## config.mk

```make
export PLATFORM = asap7
export DESIGN_NAME = imem_line_buffer_flat
export DESIGN_NICKNAME = d
export VERILOG_FILES = /design/src/rtl/imem_line_buffer_if.sv /design/src/rtl/imem_line_buffer.sv /design/src/flat_wrapper.sv
export SDC_FILE = /design/constraint.sdc
export NUM_CORES = 1
export LEC_CHECK = 0
export ABC_AREA = 1
export BUFFER_PORTS_ARGS = -buffer_cell BUFx2_ASAP7_75t_R
export CORE_MARGIN = 1
export CORE_UTILIZATION = 30
export CORNER = BC
export DETAILED_ROUTE_END_ITERATION = 6
export GPL_TIMING_DRIVEN = 0
export SLEW_MARGIN = 10
export SYNTH_ARGS = -nofsm -noshare
export SYNTH_HDL_FRONTEND = slang
export SYNTH_SLANG_ARGS = --single-unit
```

## constraint.sdc

```tcl
# times in ps, capacitances in fF
create_clock -name clk -period 350 [get_ports clk]
set_input_delay 0 -clock clk [delete_from_list [all_inputs] [get_ports clk]]
set_output_delay 0 -clock clk [all_outputs]
set_load 2 [all_outputs]
```

## src/rtl/imem_line_buffer_if.sv

```systemverilog
// Fetch-side and memory-side buses of the instruction line buffer.
// The slave modport is the buffer's view; master is the surrounding environment.
interface imem_line_buffer_if;
  logic [15:0]  imem_address;
  logic         imem_action_cyc;
  logic         imem_action_stb;
  logic [127:0] imem_rdata;
  logic         imem_resp;
  logic         invalidate;
  logic [15:0]  pmem_address;
  logic         pmem_cyc;
  logic         pmem_stb;
  logic         pmem_ack;
  logic [127:0] pmem_rdata;

  modport slave (
    input  imem_address, imem_action_cyc, imem_action_stb, invalidate,
    input  pmem_ack, pmem_rdata,
    output imem_rdata, imem_resp, pmem_address, pmem_cyc, pmem_stb
  );

  modport master (
    output imem_address, imem_action_cyc, imem_action_stb, invalidate,
    output pmem_ack, pmem_rdata,
    input  imem_rdata, imem_resp, pmem_address, pmem_cyc, pmem_stb
  );
endinterface

```

## src/rtl/imem_line_buffer.sv

```systemverilog
// Two-entry direct-mapped 128-bit instruction line buffer with a single
// outstanding line fill; hits are answered combinationally in IDLE.
//
// state | meaning
// IDLE  | serve hits, latch miss address on a miss
// FILL  | memory request held until pmem_ack, line written on ack
// DONE  | one bubble cycle before serving requests again
module imem_line_buffer (
  input logic               clk,
  input logic               rst,
  imem_line_buffer_if.slave bus
);
  typedef enum logic [1:0] {IDLE, FILL, DONE} state_t;

  state_t       state;
  state_t       state_nxt;
  logic [1:0]   valid;
  logic [10:0]  tag_mem  [2];
  logic [127:0] data_mem [2];
  logic [11:0]  miss_addr;

  logic         idx;
  logic [10:0]  req_tag;
  logic         req;
  logic         hit_raw;
  logic         miss;
  logic         fill_done;
  logic         unused_offset;

  assign idx           = bus.imem_address[4];
  assign req_tag       = bus.imem_address[15:5];
  assign unused_offset = ^bus.imem_address[3:0];
  assign req           = bus.imem_action_cyc & bus.imem_action_stb;

  assign hit_raw   = req & valid[idx] & (tag_mem[idx] == req_tag) & (state == IDLE);
  assign miss      = req & ~hit_raw & (state == IDLE);
  assign fill_done = (state == FILL) & bus.pmem_ack;

  // A valid line that is being invalidated this cycle is not reported as a hit.
  assign bus.imem_resp    = hit_raw & ~bus.invalidate & ~rst;
  assign bus.imem_rdata   = data_mem[idx];
  assign bus.pmem_address = {miss_addr, 4'b0000};

  always_comb begin
    state_nxt    = state;
    bus.pmem_cyc = 1'b0;
    bus.pmem_stb = 1'b0;
    case (state)
      IDLE: begin
        if (miss) state_nxt = FILL;
      end
      FILL: begin
        bus.pmem_cyc = ~rst;
        bus.pmem_stb = ~rst;
        if (bus.pmem_ack) state_nxt = DONE;
      end
      DONE: begin
        state_nxt = IDLE;
      end
      default: begin
        state_nxt = IDLE;
      end
    endcase
  end

  always_ff @(posedge clk) begin
    if (rst) begin
      state     <= IDLE;
      valid     <= 2'b00;
      miss_addr <= 12'h000;
    end else begin
      state <= state_nxt;
      if (miss) miss_addr <= bus.imem_address[15:4];
      if (bus.invalidate) valid <= 2'b00;
      // An invalidate racing the fill discards the incoming line.
      if (fill_done) valid[miss_addr[0]] <= ~bus.invalidate;
    end
  end

  always_ff @(posedge clk) begin
    if (!rst && fill_done) begin
      tag_mem[miss_addr[0]]  <= miss_addr[11:1];
      data_mem[miss_addr[0]] <= bus.pmem_rdata;
    end
  end
endmodule

```

## src/flat_wrapper.sv

```systemverilog
// flat-port wrapper written by rule: the top's interface ports become plain ports
module imem_line_buffer_flat 
  (clk, rst, bus_imem_address, bus_imem_action_cyc, bus_imem_action_stb, bus_invalidate, bus_pmem_ack, bus_pmem_rdata, bus_imem_rdata, bus_imem_resp, bus_pmem_address, bus_pmem_cyc, bus_pmem_stb);
  imem_line_buffer_if bus_i ();
  input logic clk;
  input logic rst;
  input wire logic [$bits(bus_i.imem_address)-1:0] bus_imem_address;
  input wire logic [$bits(bus_i.imem_action_cyc)-1:0] bus_imem_action_cyc;
  input wire logic [$bits(bus_i.imem_action_stb)-1:0] bus_imem_action_stb;
  input wire logic [$bits(bus_i.invalidate)-1:0] bus_invalidate;
  input wire logic [$bits(bus_i.pmem_ack)-1:0] bus_pmem_ack;
  input wire logic [$bits(bus_i.pmem_rdata)-1:0] bus_pmem_rdata;
  output wire logic [$bits(bus_i.imem_rdata)-1:0] bus_imem_rdata;
  output wire logic [$bits(bus_i.imem_resp)-1:0] bus_imem_resp;
  output wire logic [$bits(bus_i.pmem_address)-1:0] bus_pmem_address;
  output wire logic [$bits(bus_i.pmem_cyc)-1:0] bus_pmem_cyc;
  output wire logic [$bits(bus_i.pmem_stb)-1:0] bus_pmem_stb;
  assign bus_i.imem_address = bus_imem_address;
  assign bus_i.imem_action_cyc = bus_imem_action_cyc;
  assign bus_i.imem_action_stb = bus_imem_action_stb;
  assign bus_i.invalidate = bus_invalidate;
  assign bus_i.pmem_ack = bus_pmem_ack;
  assign bus_i.pmem_rdata = bus_pmem_rdata;
  assign bus_imem_rdata = bus_i.imem_rdata;
  assign bus_imem_resp = bus_i.imem_resp;
  assign bus_pmem_address = bus_i.pmem_address;
  assign bus_pmem_cyc = bus_i.pmem_cyc;
  assign bus_pmem_stb = bus_i.pmem_stb;
  imem_line_buffer u_core (.clk(clk), .rst(rst), .bus(bus_i));
endmodule
```

# ---- Word-level counts from Yosys, hierarchy flattened
# Memories as Yosys holds them, arrays and structs flattened.
# Index checks and enable logic that the tools add are counted.
dict set report totals {
  register_bits 16
  mem_bits_rw 278
  word_cells 43
  memories 2
  output_inout_bits 147
  in_bits 150
}
# name words width read_ports rd_clocked_by_memory_dff write_ports line
set memory_table {}
lappend memory_table {u_core.data_mem 2 128 1 0 1 imem_line_buffer.sv:19} ;# logic [127:0] data_mem [2];
lappend memory_table {u_core.tag_mem 2 11 1 0 1 imem_line_buffer.sv:18} ;# logic [10:0] tag_mem [2];
dict set report classes {
  n_reduce_logical 5
  mux 14
  n_lt_le_gt_ge 3
  n_eq_ne 4
  bitwise 12
}
# op n
set ops {}
lappend ops {{equality test 11 bit} 1}
lappend ops {{2-to-1 mux 2 bit} 5}
lappend ops {{AND 1 bit} 9}
lappend ops {{2-to-1 mux 1 bit} 6}
lappend ops {{< comparator 1 x 2 -> 1 bit (second input constant)} 2}
lappend ops {{case mux 2 bit (2 select lines)} 1}
lappend ops {{NOT 1 bit} 3}
lappend ops {{bitwise mux 2 bit} 1}
lappend ops {{equality test 2 x 1 -> 1 bit (second input constant)} 1}
lappend ops {{logical AND 1 bit} 2}
lappend ops {{logical NOT 2 bit} 1}
lappend ops {{inequality test 2 x 1 -> 1 bit (second input constant)} 1}
lappend ops {{inequality test 2 bit (second input constant)} 1}
lappend ops {{AND reduction 2 bit} 1}
lappend ops {{demux 1 bit (select 1 bit)} 1}
lappend ops {{greater-or-equal comparator 1 bit (second input constant)} 1}
lappend ops {{logical NOT 1 bit} 1}

# ---- Logic depth before layout (Yosys ltp)
# Gate-level depths: netlist of run 1.
dict set report logic_depth {
  depth_word 10
  depth_mapped 13
  depth_no_buf 10
}

# ---- Worst setup path before layout of run 1
# Ideal clock, no wire load.
dict set report synth_path {
  path_kind {reg-to-reg}
  from {reg u_core.state[0]}
  to {mem u_core.data_mem[1][107]}
  setup_time_ps 15.1
  stages_incl_launch_ff 9
  arrival_time_ps 179.6
  path_slack_ps 155.3
  path_buffers 2
  t_required_ps 334.9
  synth_period_minus_slack_ps 194.7
  cell_sequence {DFFHQNx1 -> INVx1 -> AND3x1 -> AND2x2 -> NAND2x1 -> BUFx3 -> BUFx2 -> NAND2x1 -> OA21x2}
}
dict set report synth_via {
  elab_chain_cells 5
}
# element line
set synth_lines {}
lappend synth_lines {{start, declared} imem_line_buffer.sv:15} ;# state_t state;
lappend synth_lines {{start signal, assigned} imem_line_buffer.sv:72} ;# state <= state_nxt;
lappend synth_lines {{equality test 2 x 1 -> 1 bit} imem_line_buffer.sv:37} ;# assign fill_done = (state == FILL) & bus.pmem_ack;
lappend synth_lines {{AND 1 bit} imem_line_buffer.sv:37}
lappend synth_lines {{logical AND 1 bit} imem_line_buffer.sv:81} ;# if (!rst && fill_done) begin
lappend synth_lines {{2-to-1 mux 1 bit} imem_line_buffer.sv:81}
lappend synth_lines {{2-to-1 mux 1 bit (implied by the code)} imem_line_buffer.sv:83} ;# data_mem[miss_addr[0]] <= bus.pmem_rdata;
lappend synth_lines {{end, declared} imem_line_buffer.sv:19}
# No other way between the ends.

# ---- Final worst setup path of run 1
dict set report layout_path {
  from {reg u_core.state[0]}
  to {mem u_core.data_mem[0][47]}
}
# Same word-level chain as after synthesis.

==> results.txt, run 1 <==
Entering global routing, the biggest net connects 24 pins. The largest family of logic cells by synthesized area is simple AND/OR/NAND/NOR gates. The number of distinct standard cells referenced by the synthesized netlist came out at 27. The final worst-path cycle share was 0.718. The number of nets in the layout is 2702, and the total congestion overflow is 0. The completed layout was analyzed and its total power is 0.00451 W. The first global-routing pass estimated 7.92 mm of wire. The tools report the setup slack of the critical path after layout as 98.7 ps. TritonCTS built the clock tree. Detailed routing placed a total of 2.76 mm of wire on M3. Clock latency on the worst-skew pair, taken at its later pin, is 67 ps. By count the netlist is led by 294 x DFFHQNx1_ASAP7_75t_R, 175 x NOR2x1_ASAP7_75t_R, 161 x NAND2x1_ASAP7_75t_R. In this run the post-CTS setup repair buffer count came out at 0. The logs give 0.814 for the headroom to the max-slew limit and 0 for the quantity of gates resized following cts. Setup repair after global routing left no endpoint under its margin.

Summed over all nets, wire length on M4 after detailed routing comes to 483 um. The synthesized area per cell was 0.135 sq um; the total length of routed wires was 5.59 mm. Row generation in the floorplan step produced 92 rows. The count of buffers added on input and output ports is 287. The synthesized netlist occupies a cell area of 189 sq um.

The post-synthesis simple-gate area fraction came out at 0.249. Data arrives at the worst endpoint at 313 ps. The proportion of synthesized chip area in sequential cells came out at 0.454. The per-cell routed wire length is 2.04 um. Dividing the detail-routed via count by the number of cells gives 6.19. Ranked by total cell area, the synthesized netlist is headed by DFFHQNx1_ASAP7_75t_R 45%, NOR2x1_ASAP7_75t_R 8.1%, AOI21x1_ASAP7_75t_R 8.1%.

For the count of antenna-violating nets left after detailed routing, the log shows 0. For this run, the leading register cell type out of synthesis is DFFHQNx1_ASAP7_75t_R. Counting instances, the worst hold path has a depth of 4. The root buffer cell chosen for the clock tree is BUFx8_ASAP7_75t_R. The post-synthesis share of cell area spent on full adders, half adders and majority gates was 0; the peak clock frequency supported by timing was 3980 MHz.

The maximum level of the CTS H-tree is 1. After clock tree synthesis, the clock-pin slew on the worst setup and hold paths is 13 ps. The complex-gate fraction of the synthesized area came out at 0.241. In this design, the stage delay of the slowest critical-path cell is 38 ps. The post-synthesis xor/xnor area fraction came out at 0.000850.

The first TritonRoute pass finished after 4 iterations. The synthesized design spends more area on one cell type than any other, namely DFFHQNx1_ASAP7_75t_R. The checks that failed: hold timing.

The largest individual stage delay along the critical path comes from the cell DFFHQNx1_ASAP7_75t_R. The final setup TNS is 0 ps, and the total clock buffers created by CTS is 18. The hold violation total from the final report was 7; the worst-case reg-to-reg path depth was 9. The congestion estimate from routability-driven global placement came to 0.553.

The core occupancy in the finished layout is 0.456, and the power density of the placed cells is 15900 nW/um^2. The share of async-settable or async-resettable flops after synthesis works out to 0. The worst setup path is launched from a flop. Clock tree synthesis found a total of 294 sinks. The worst path in the final design needs a cycle of 251 ps, including I/O delays and setup. The vias after detailed routing was 17000; the leakage power total was 181 nW. The post-detailed-placement half-perimeter wirelength was 3.49 mm; the slew at the pin closest to its max-slew limit was 59.7 ps. In this run the critical register-to-register path is captured at u_core.data_mem[0][47]$_DFFE_PP_. The Yosys warning count was 1.

Cell family contributing the most delay on the critical path: buffers and inverters. The floorplan step defined a die boundary enclosing 733 sq um. The detailed router finished its first iteration with 225 violations. After detailed routing, the wire length on M2 is 2.15 mm. The die is 27.1 um tall. Die outline width: 27.1 um. The share of post-route cells with drive strength above 1 is 0.610. The core box area is 621 sq um, and the layout overhead on the synthesized area is 50.1%. Endpoint of the worst hold-timing path: u_core.data_mem[1][9]$_DFFE_PP_. In this run the cell area measured after placement is 215 sq um. The tools report the number of violations of the max-capacitance limit as 0. The number of inserted diodes is 0, and the via count of the first global-routing pass is 14700. The run gives 0 as the number of max-slew violations in the final report. The initial standard-cell utilization of the core was 0.304.

The signal on the critical path passes through INVx1 -> AND3x1 -> AND3x1 -> BUFx2 -> BUFx2 -> BUFx2 -> NOR2x1 -> AO21x1 -> BUFx2. The flow ran to the end, but the final reports show violations. Across all register-to-register paths, the minimum setup slack is 99 ps. The run gives 0.0839 as the all-layer global routing usage. The critical path contains buffers and inverters numbering 5 combined.

The area of all placed cells without fillers was 283 sq um. In this run the worst path has a maximum fanout of 10. The required time of the critical path came out at 411 ps. The top-level I/O count came out at 297. The critical path's most frequent cell is BUFx2_ASAP7_75t_R.

For the worst hold margin, the log shows -24.5 ps. The hold path startpoint was bus_pmem_rdata[9]. The pre-CTS setup slack is 114 ps, and the final count of negative-setup-slack endpoints is 0. The worst hold path belongs to the class in2reg. The run gives 3 as the number of buffers on the longest clock path. Startpoint-to-endpoint class of the critical path: reg2reg. The most frequently used cell type in the post-synthesis netlist is DFFHQNx1_ASAP7_75t_R. Clock skew on the completed layout was measured at 5.45 ps. The worst IR drop on VDD is 4720 uV. The synthesized design contains 294 register bits. The tools report the critical path capture point type as a flop. The number of cells produced by synthesis was 1401. The worst register-to-register path begins at u_core.state[0]$_SDFFE_PP0P_. In the routed design, unresolved DRC markers number 0. The fraction of post-synthesis cell area in the top cell type by area works out to 0.454.
==> what timing repair did <==
action                                  CTS  global route
hold endpoints to repair                271           171
endpoints found under the setup margin    0             0
hold buffers                            383           458
==> power by group <==
| part | total [W] | internal (W) | switching [W] |
|---|---|---|---|
| Clock | 0.000984 | 0.000516 | 0.000468 |
| Combinational | 0.00149 | 0.000908 | 0.000581 |
| Sequential | 0.00204 | 0.00179 | 0.000254 |
==> per-stage QoR <==
step                std cells  hold WS (ps)
finish                   2745         -24.5
CTS                      2287         -56.3
global placement         1875          8.27
detailed placement       1875          8.45
floorplan                1404         -5.20
global route             2745         -28.2
==> state kept, by name, indices dropped and copies added, names as in the netlist <==
signal	count
u_core.valid	2
u_core.tag_mem	22
u_core.state	2
u_core.data_mem	256
u_core.miss_addr	12
==> metal layers <==
layer / global-route usage / share of wire
M2: 0.191 / 0.38
M3: 0.169 / 0.49
M4: 0.0286 / 0.086
M5: 0.0197 / 0.035
M6: 0 / 0
M7: 0 / 0
==> worst max-delay path by stage <==
stage                                 startpoint                                end  cells past startpoint
global placement    u_core.state[0]$_SDFFE_PP0P_   u_core.data_mem[0][53]$_DFFE_PP_                      8
floorplan           u_core.state[0]$_SDFFE_PP0P_  u_core.data_mem[1][107]$_DFFE_PP_                      8
detailed placement  u_core.state[0]$_SDFFE_PP0P_   u_core.data_mem[0][28]$_DFFE_PP_                      8
finish              u_core.state[0]$_SDFFE_PP0P_   u_core.data_mem[0][47]$_DFFE_PP_                      9
CTS                 u_core.state[0]$_SDFFE_PP0P_   u_core.data_mem[0][69]$_DFFE_PP_                      9
global route        u_core.state[0]$_SDFFE_PP0P_   u_core.data_mem[0][23]$_DFFE_PP_                      9
==> kinds of logic (layout without fill, tap and decap cells) <==
| group | Yosys count | after routing |
|---|---|---|
| buffers and inverters | 145 | 1302 |
| xor gates and xnor gates | 1 | 1 |
| other | 1 | 4 |
| DFF | 294 | 294 |
| and+or+nand+nor | 518 | 518 |
| AOI/OAI and AO/OA | 442 | 442 |
==> layout by cell type, fill, tap and decap left out, types with 2 or more instances in the layout <==
cell / n
NOR2x2_ASAP7_75t_R: 11
AND3x1_ASAP7_75t_R: 6
BUFx8_ASAP7_75t_R: 3
AND2x4_ASAP7_75t_R: 7
NAND2x1_ASAP7_75t_R: 161
TIELOx1_ASAP7_75t_R: 4
AND2x2_ASAP7_75t_R: 145
BUFx4f_ASAP7_75t_R: 5
OAI21x1_ASAP7_75t_R: 31
AND4x1_ASAP7_75t_R: 2
NOR2x1_ASAP7_75t_R: 175
INVx6_ASAP7_75t_R: 2
INVx1_ASAP7_75t_R: 42
AOI21x1_ASAP7_75t_R: 131
NAND3x1_ASAP7_75t_R: 7
DFFHQNx1_ASAP7_75t_R: 294
BUFx16f_ASAP7_75t_R: 16
BUFx12f_ASAP7_75t_R: 3
BUFx6f_ASAP7_75t_R: 3
OA21x2_ASAP7_75t_R: 137
AO21x1_ASAP7_75t_R: 142
BUFx2_ASAP7_75t_R: 1224
==> final cells by class <==
class                   instances  area, sq um
plain buffers                 102         8.28
multi-input cells             961         92.7
repair buffers               1128         82.2
tie cells                       4        0.175
fillers                      2910          338
clock buffers                  26         6.50
well taps                     184         5.37
flip-flops and latches        294         85.7
inverters                      43         1.95
clock inverters                 3        0.292
==> worst reg2reg max path, delay by kind of cell (launching register included) <==
kind                   cells  stage delay [ps]
buffers and inverters      5              125
AND/OR/NAND/NOR            3               65
flip-flops                 1               38
AO/OA/AOI/OAI              1               18
No activity file was read; power rests on OpenSTA's default activity.
==> run 2: changes to the inputs <==
ABC_AREA = 0   (was 1)
clock period = 246 ps   (was 350 ps; I/O delays follow)
==> run 2 against run 1 <==
- the flow still finishes with violations (hold timing)
- core utilization decreased by 0.42 points
- final area shrank 5.2%
- largest power group unchanged
- critical path depth decreased by 3
- first-iteration DRC count increased by 3.6%
- global-route usage shrank 0.17 points
- non-clock buffer count decreased by 91
- die area shrank 4.2%
- via count decreased by 6.3%
- register-to-register slack worse by 85 ps
- critical path type is now reg2out
- clock power up 47%
- setup slack got worse by 91 ps
==> results.txt, run 2 <==
The run finished, with violations left. The number of distinct standard cells referenced by the synthesized netlist was 31; the clock transition at the registers of the reported paths was 16 ps. STA classifies the critical path endpoint as an output pin. The ratio of routed vias to standard cells was 6.21.

The run gives 0.0822 as the all-layer global routing usage. Across all layers, the routed design uses 15900 vias. The number of nets in the layout is 2522, and the global routing M3 resource utilization is 0.167. IR analysis of the VDD net gives a maximum drop of 7860 uV.

Of all cell types, the one taking the most synthesized area is DFFHQNx1_ASAP7_75t_R. The tools report the global-route track usage on M4 as 0.0258. DFFHQNx1_ASAP7_75t_R is the most common cell in the netlist. The post-synthesis share of cell area spent on full adders, half adders and majority gates was 0. By count the netlist is led by 294 x DFFHQNx1_ASAP7_75t_R, 266 x NOR2x1_ASAP7_75t_R, 265 x AO21x1_ASAP7_75t_R. Along the worst path, the maximum fanout reaches 2. Maximum number of pins on one net before global-route repair: 25. The most used routing layer is M2. The top cell types in the final layout, fill and taps aside, are 1099 x BUFx2_ASAP7_75t_R, 294 x DFFHQNx1_ASAP7_75t_R, 266 x NOR2x1_ASAP7_75t_R, 265 x AO21x1_ASAP7_75t_R, 141 x AND2x2_ASAP7_75t_R.

For the peak clock frequency supported by timing, the log shows 4190 MHz. The run gives 3.32 mm as the post-detailed-placement half-perimeter wirelength. The number of max-slew violations in the final report was 0.

The worst setup path is launched from a flop. The final worst-path cycle share is 0.970. For the initial standard-cell utilization of the core, the log shows 0.303. TritonCTS built the clock tree. The logs give 1 for the maximum level of the CTS H-tree and 594 sq um for the core box area. Buffers placed on the I/O ports in this run total 287. The power density of the placed cells was 24200 nW/um^2; the final worst clock skew was 5.99 ps.

Clock network latency to the later pin of the worst-skew pair: 67 ps. Counting flops and latches in the post-synthesis netlist gives 294. Prevailing post-synth register cell: DFFHQNx1_ASAP7_75t_R.

Hold violation total from the final report: 2. The die covers 702 sq um. Global routing finished with a remaining overflow of 0.

Routability-driven placement finished with a final weighted congestion of 0.559. Dividing the detail-routed wire length by the instance count gives 2.07 um. The floorplan step set the die height to 26.5 um.

The worst setup path is of the reg2out kind. The headroom to the max-slew limit was 0.710; the share of async-settable or async-resettable flops after synthesis was 0. The fraction of post-synthesis cell area in the top cell type by area was 0.476; the M2 global-route usage was 0.186. 0 antenna diodes ended up in the layout. Excluding fillers, the count of instances in the completed layout stands at 2563. For the iteration-0 DRC count of the detailed router, the log shows 233. Setup violations remaining at the end of the flow were counted as 0. Each instance of the synthesized netlist takes up on average 0.137 sq um. The final setup TNS is 0 ps, and the layout overhead on the synthesized area is 49.1%. The CTS sink count was 294; the number of cells after detailed placement was 1782.

After synthesis the cells add up to 180 sq um. The leakage power total was 164 nW; the number of buffers on the longest clock path was 3. Walking the worst path, the cells encountered are AND2x2 -> AO21x1 -> XOR2x2 -> AND4x2 -> AND5x1 -> BUFx3.

The biggest cell delay along the critical path came out at 39 ps. In the post-synthesis netlist, the biggest area contributors are DFFHQNx1_ASAP7_75t_R 48%, NOR2x1_ASAP7_75t_R 13%, AO21x1_ASAP7_75t_R 13%. Leaving out fill and tap cells, the most frequent cell in the layout is BUFx2_ASAP7_75t_R.

The run gives 2632 as the filler cell count. The post-synthesis xor/xnor area fraction was 0.00453. The post-synthesis simple-gate area fraction was 0.219. The die is 26.5 um wide. Data arrives at the worst endpoint at 239 ps. The via count of the first global-routing pass is 13900. After synthesis, the largest family of logic cells by area is compound AO/OA/AOI/OAI gates. Count of antenna-violating nets left after detailed routing: 0. In this run the count of I/O pins placed on the die edge is 297. The first detailed-routing pass ran for 4 iterations.

The tree is rooted in a BUFx8_ASAP7_75t_R. Summed over all layers, the routed wires come to 5.30 mm. Path type of the worst min-delay path: in2reg. The slew at the pin closest to its max-slew limit was 92.8 ps; the worst hold margin was -0.418 ps. The proportion of synthesized chip area in sequential cells is 0.476. The checks that failed: hold timing. Setup repair after global routing left no endpoint under its margin. The tools report the number of cells produced by synthesis as 1312.

The row count is 90, and the final critical delay including setup and external delays is 239 ps. The Yosys warning count was 1; the complex-gate fraction of the synthesized area was 0.249. After detailed routing, the number of remaining DRC violations is 0. For this design, the slowest cell found on the critical path is DFFHQNx1_ASAP7_75t_R.

The number of clock buffers added by TritonCTS is 18. The required time of the critical path is 246 ps, and the share of post-route cells with drive strength above 1 is 0.567. The tool flagged a number of max-cap violations equal to 0. The first global-routing pass estimated 7.40 mm of wire.

The number of flip-flops under the largest register name came out at 256.
-- run 2: per-stage QoR --
stage | cell area, sq um | utilization | setup WS, ps | total power, W
after floorplan | 180 | - | 42.1 | 0.00438
after global placement | 206 | 0.347 | 12.0 | 0.00479
after detailed placement | 206 | 0.347 | 13.3 | 0.00481
after CTS | 241 | 0.405 | 0.160 | 0.00636
after global routing | 269 | 0.452 | 0.686 | 0.00667
final | 269 | 0.452 | 7.48 | 0.00649
-- run 2: cells by family (layout without fill, tap and decap cells) --
logic type             Yosys count  after routing
XOR/XNOR                         5              5
AO/OA/AOI/OAI                  442            442
flip-flops                     294            294
AND/OR/NAND/NOR                446            446
buffers and inverters          124           1192
other                            1              4
-- run 2: path summary, 6_finish.rpt --
check	cells after the start	startpoint	end	slack, ps
worst max-delay path	6	u_core.tag_mem[1][8]$_DFFE_PP_	bus_imem_resp	7
worst min-delay path	7	rst	u_core.miss_addr[11]$_SDFFE_PP0P_	-0.4
worst max register to register	9	u_core.state[0]$_SDFFE_PP0P_	u_core.data_mem[0][104]$_DFFE_PP_	14
worst min register to register	1	u_core.miss_addr[2]$_SDFFE_PP0P_	u_core.miss_addr[2]$_SDFFE_PP0P_	43
-- run 2: per-layer routing --
metal	up-vias	wire length, um
M1	6432	-
M2	8381	2000
M3	909	2620
M4	193	481
M5	0	192
M6	0	0
M7	-	0
-- run 2: area by class of cell --
class	instances	area, sq um	area share
flip-flops and latches	294	85.7	0.319
repair buffers	1037	75.7	0.282
plain buffers	102	8.25	0.0307
clock buffers	23	6.36	0.0237
tie cells	4	0.175	0.000651
inverters	22	1.01	0.00375
well taps	180	5.25	0.0195
clock inverters	8	0.991	0.00369
multi-input cells	893	85.1	0.317
-- run 2: worst max-delay path, delay by kind of cell (launching register included) --
family / cells / cell delay [ps]
and+or+nand+nor: 3 / 74
DFF: 1 / 39
xor gates and xnor gates: 1 / 25
AOI/OAI and AO/OA: 1 / 17
buffers and inverters: 1 / 15
-- run 2: power breakdown --
group | internal, W | switching [W] | leakage, nW
Combinational | 0.00119 | 0.000788 | 115
Clock | 0.000748 | 0.000699 | 6.92
Sequential | 0.00267 | 0.000399 | 42.6
-- run 2: repair_timing --
item	CTS	global route
hold buffers	366	377
endpoints found under the hold margin	284	152
pin swaps	1	3
gates resized for setup	1	1
endpoints found under the setup margin	1	1
setup buffers	5	2
==> run 3: changes to the inputs <==
ABC_AREA = 1   (was 0)
MAX_ROUTING_LAYER = M5   (was unset)
==> run 3 against run 2 <==
- the run now ends clean
- total power shrank 4.5%
- core utilization shrank 0.48 points
- critical endpoint is now u_core.data_mem[0][71]$_DFFE_PP_
- sequential power shrank 6%
- largest power group unchanged
==> results.txt, run 3 (same netlist as run 1, synthesis figures left out) <==
The tools report the area of all placed cells without fillers as 278 sq um. Setup repair after global routing left no endpoint under its margin. The run gives 2626 as the number of nets in the layout. For the worst-skew pair, the clock arrives at the later sink with an insertion delay of 66 ps. The critical path's most frequent cell is BUFx2_ASAP7_75t_R. TritonCTS built the clock tree. The source of the worst register-to-register timing path is u_core.state[0]$_SDFFE_PP0P_. The register with the most flip-flops in the layout has 256 of them. Once the clock tree was built, the setup fixing pass inserted 0 buffers. The run gives 429 um as the M4 routed wirelength.

STA classifies the critical path startpoint as a flop. Post-detailed-placement half-perimeter wirelength: 3.49 mm. The most used routing layer is M2.

The congestion estimate from routability-driven global placement came to 0.606. The cell with the largest stage delay on the worst path is DFFHQNx1_ASAP7_75t_R. Pin placement for this block handled 297 I/O pins.

The share of post-route cells with drive strength above 1 works out to 0.598. The peak clock frequency supported by timing came out at 4230 MHz. The initial standard-cell utilization of the core was 0.304. Once placement finished, the instance area stood at 215 sq um. Setup violations remaining at the end of the flow were counted as 0. The number of inserted diodes was 0; the row count was 92. The longest clock path from root to sink contains 3 buffers. The run gives 2.68 mm as the M3 layer wire length in the routed design. The number of max-slew violations in the final report was 0. Of all nets on the critical path, the largest fanout is 10.

The worst hold path belongs to the class in2reg. After clock tree synthesis, the flow added hold-fix buffers numbering 383. The logs give 9 ps for the internal reg-to-reg setup slack and 0 for the count of antenna-violating nets left after detailed routing.

After detailed routing, the average wire length per cell comes to 2.06 um. Counting buffers and inverters, the worst setup path is 8 cells deep. The run gives 0.168 as the global routing M3 resource utilization. The via count of the first global-routing pass is 14700, and the ratio of routed vias to standard cells is 6.22.

The global-route track usage on M4 came out at 0.0247. The tools report the final setup TNS as 0 ps. The tools report the root cell of the clock tree as BUFx8_ASAP7_75t_R. Worst-case reg-to-reg path depth: 8. Data arrives at the worst endpoint at 297 ps.

The flow ran to the end, and the final reports show no timing, DRC or antenna violations. Counting every sink on the clock net gives 294. The all-layer global routing usage was 0.109; the number of violations of the max-capacitance limit was 0. The leakage power total was 177 nW; the total congestion overflow was 0. Before antenna repair, the detailed router went through 4 iterations. By startpoint and endpoint, the worst setup path is classified as reg2reg. The count of buffers added on input and output ports is 287.

Measured along the y axis, the die boundary spans 27.1 um. The overall power after layout is 0.00619 W, and the M2 routed wirelength after detailed routing is 2.18 mm. The detailed-route DRC error count was 0; the vias after detailed routing was 16600.

The buffering stage count on the worst path with inverters included is 4. Relative to the synthesized area, the layout overhead comes to 47.2%. Data on the critical path is required at its endpoint by 306 ps. The die footprint is 733 sq um, and the clock transition at the registers of the reported paths is 13 ps.

Across the VDD grid, the largest voltage drop is 6710 uV. Across the routed clock network, the largest skew measured is 5.08 ps. In this run, CTS created clock tree buffers numbering 18. The global-route wire length before repair was 7.90 mm. In this run the critical register-to-register path is captured at u_core.data_mem[0][71]$_DFFE_PP_.

The tools report the launching element of the worst setup path as u_core.state[0]$_SDFFE_PP0P_. Walking the worst path, the cells encountered are INVx1 -> AND3x1 -> AND3x1 -> BUFx2 -> BUFx2 -> BUFx2 -> NOR2x1 -> AO21x1. For this block, the initial DRC count from the detailed router was 179.

The critical path capture point type was a flop. The slew at the pin closest to its max-slew limit came out at 59.6 ps. The core box area is 621 sq um. The cell family contributing the most delay on the critical path is buffers and inverters. The number of gates resized after CTS was 0.

In the layout the commonest cells are 1148 x BUFx2_ASAP7_75t_R, 294 x DFFHQNx1_ASAP7_75t_R, 175 x NOR2x1_ASAP7_75t_R, 161 x NAND2x1_ASAP7_75t_R, 145 x AND2x2_ASAP7_75t_R. The tools report the M2 global-route usage as 0.194. The maximum level of the CTS H-tree came out at 1. The cell count of the worst hold path was 7; the total length of routed wires was 5.49 mm. The capturing element of the worst setup path was u_core.data_mem[0][71]$_DFFE_PP_. The filler cells instantiated in the layout total 2840. The hold violation total from the final report was 0; the worst hold margin was 2.40 ps.

The biggest cell delay along the critical path is 38 ps. Entering global routing, the biggest net connects 24 pins. The final worst-path cycle share is 0.962, and the headroom to the max-slew limit is 0.814.

The smallest clock period supported by the final layout is computed as 237 ps. In this run the power density over the cells is 22300 nW/um^2. From left edge to right edge, the die measures 27.1 um. The leading cell type in the layout, fill and taps excluded was BUFx2_ASAP7_75t_R.
-- run 3: changes by cell type in the layout (fill, tap and decap cells not counted), sizes merged, moves of 4 or more --
| cell | previous run | this run |
|---|---|---|
| BUF | 1162 | 1180 |
| OA211 | 4 | 0 |
| NOR2 | 266 | 186 |
| AND2 | 143 | 152 |
| XOR2 | 5 | 1 |
| OAI21 | 0 | 31 |
| INV | 29 | 46 |
| NAND3 | 2 | 7 |
| AO21 | 266 | 142 |
| OA21 | 23 | 137 |
| AOI221 | 13 | 0 |
| NAND2 | 25 | 162 |
-- run 3: layout make-up --
type	instances	area, sq um	area share
Multi-Input combinational cell	961	92.7	0.334
Sequential cell	294	85.7	0.309
Timing Repair Buffer	1052	76.7	0.276
Buffer	102	8.28	0.0298
Clock buffer	26	6.50	0.0234
Tap cell	184	5.37	0.0193
Inverter	43	1.95	0.00704
Clock inverter	3	0.292	0.00105
Tie cell	4	0.175	0.000630
-- run 3: how the worst min path moves through the flow --
stage                                    start                          endpoint  slack [ps]
final                     bus_imem_address[11]  u_core.miss_addr[7]$_SDFFE_PP0P_           2
after global routing        bus_pmem_rdata[83]  u_core.data_mem[0][83]$_DFFE_PP_         0.2
after CTS                         bus_pmem_ack      u_core.state[0]$_SDFFE_PP0P_         -64
after detailed placement                   rst      u_core.state[0]$_SDFFE_PP0P_           8
after global placement                     rst      u_core.state[0]$_SDFFE_PP0P_           8
after floorplan                            rst      u_core.state[0]$_SDFFE_PP0P_          -5
-- run 3: routing by layer --
metal | part of all wire | vias up
M1 | - | 6673
M2 | 0.40 | 8934
M3 | 0.49 | 816
M4 | 0.078 | 175
M5 | 0.034 | 0
M6 | 0 | 0
M7 | 0 | -
-- run 3: through the flow --
step / cells / worst slack (ps) / util
2_1_floorplan: 1404 / 51.3 / -
3_3_place_gp: 1875 / 11.0 / 0.346
3_5_place_dp: 1875 / 9.71 / 0.346
4_1_cts: 2287 / 9.59 / 0.402
5_1_grt: 2669 / 1.47 / 0.447
6_report: 2669 / 9.47 / 0.447
-- run 3: worst reg2reg max path, stage delays in order (launching register included) --
cell and delay, ps:
DFFHQNx1_ASAP7_75t_R 38, INVx1_ASAP7_75t_R 11, AND3x1_ASAP7_75t_R 27, AND3x1_ASAP7_75t_R 23, BUFx2_ASAP7_75t_R 22, BUFx2_ASAP7_75t_R 34, BUFx2_ASAP7_75t_R 43, NOR2x1_ASAP7_75t_R 15
AO21x1_ASAP7_75t_R 17
-- run 3: power breakdown --
group / switching (W) / leakage (nW) / internal, W
registers: 0.000361 / 42.0 / 0.00254
clock network: 0.000668 / 6.57 / 0.000734
logic: 0.000766 / 129 / 0.00112
total: 0.00179 / 177 / 0.00440
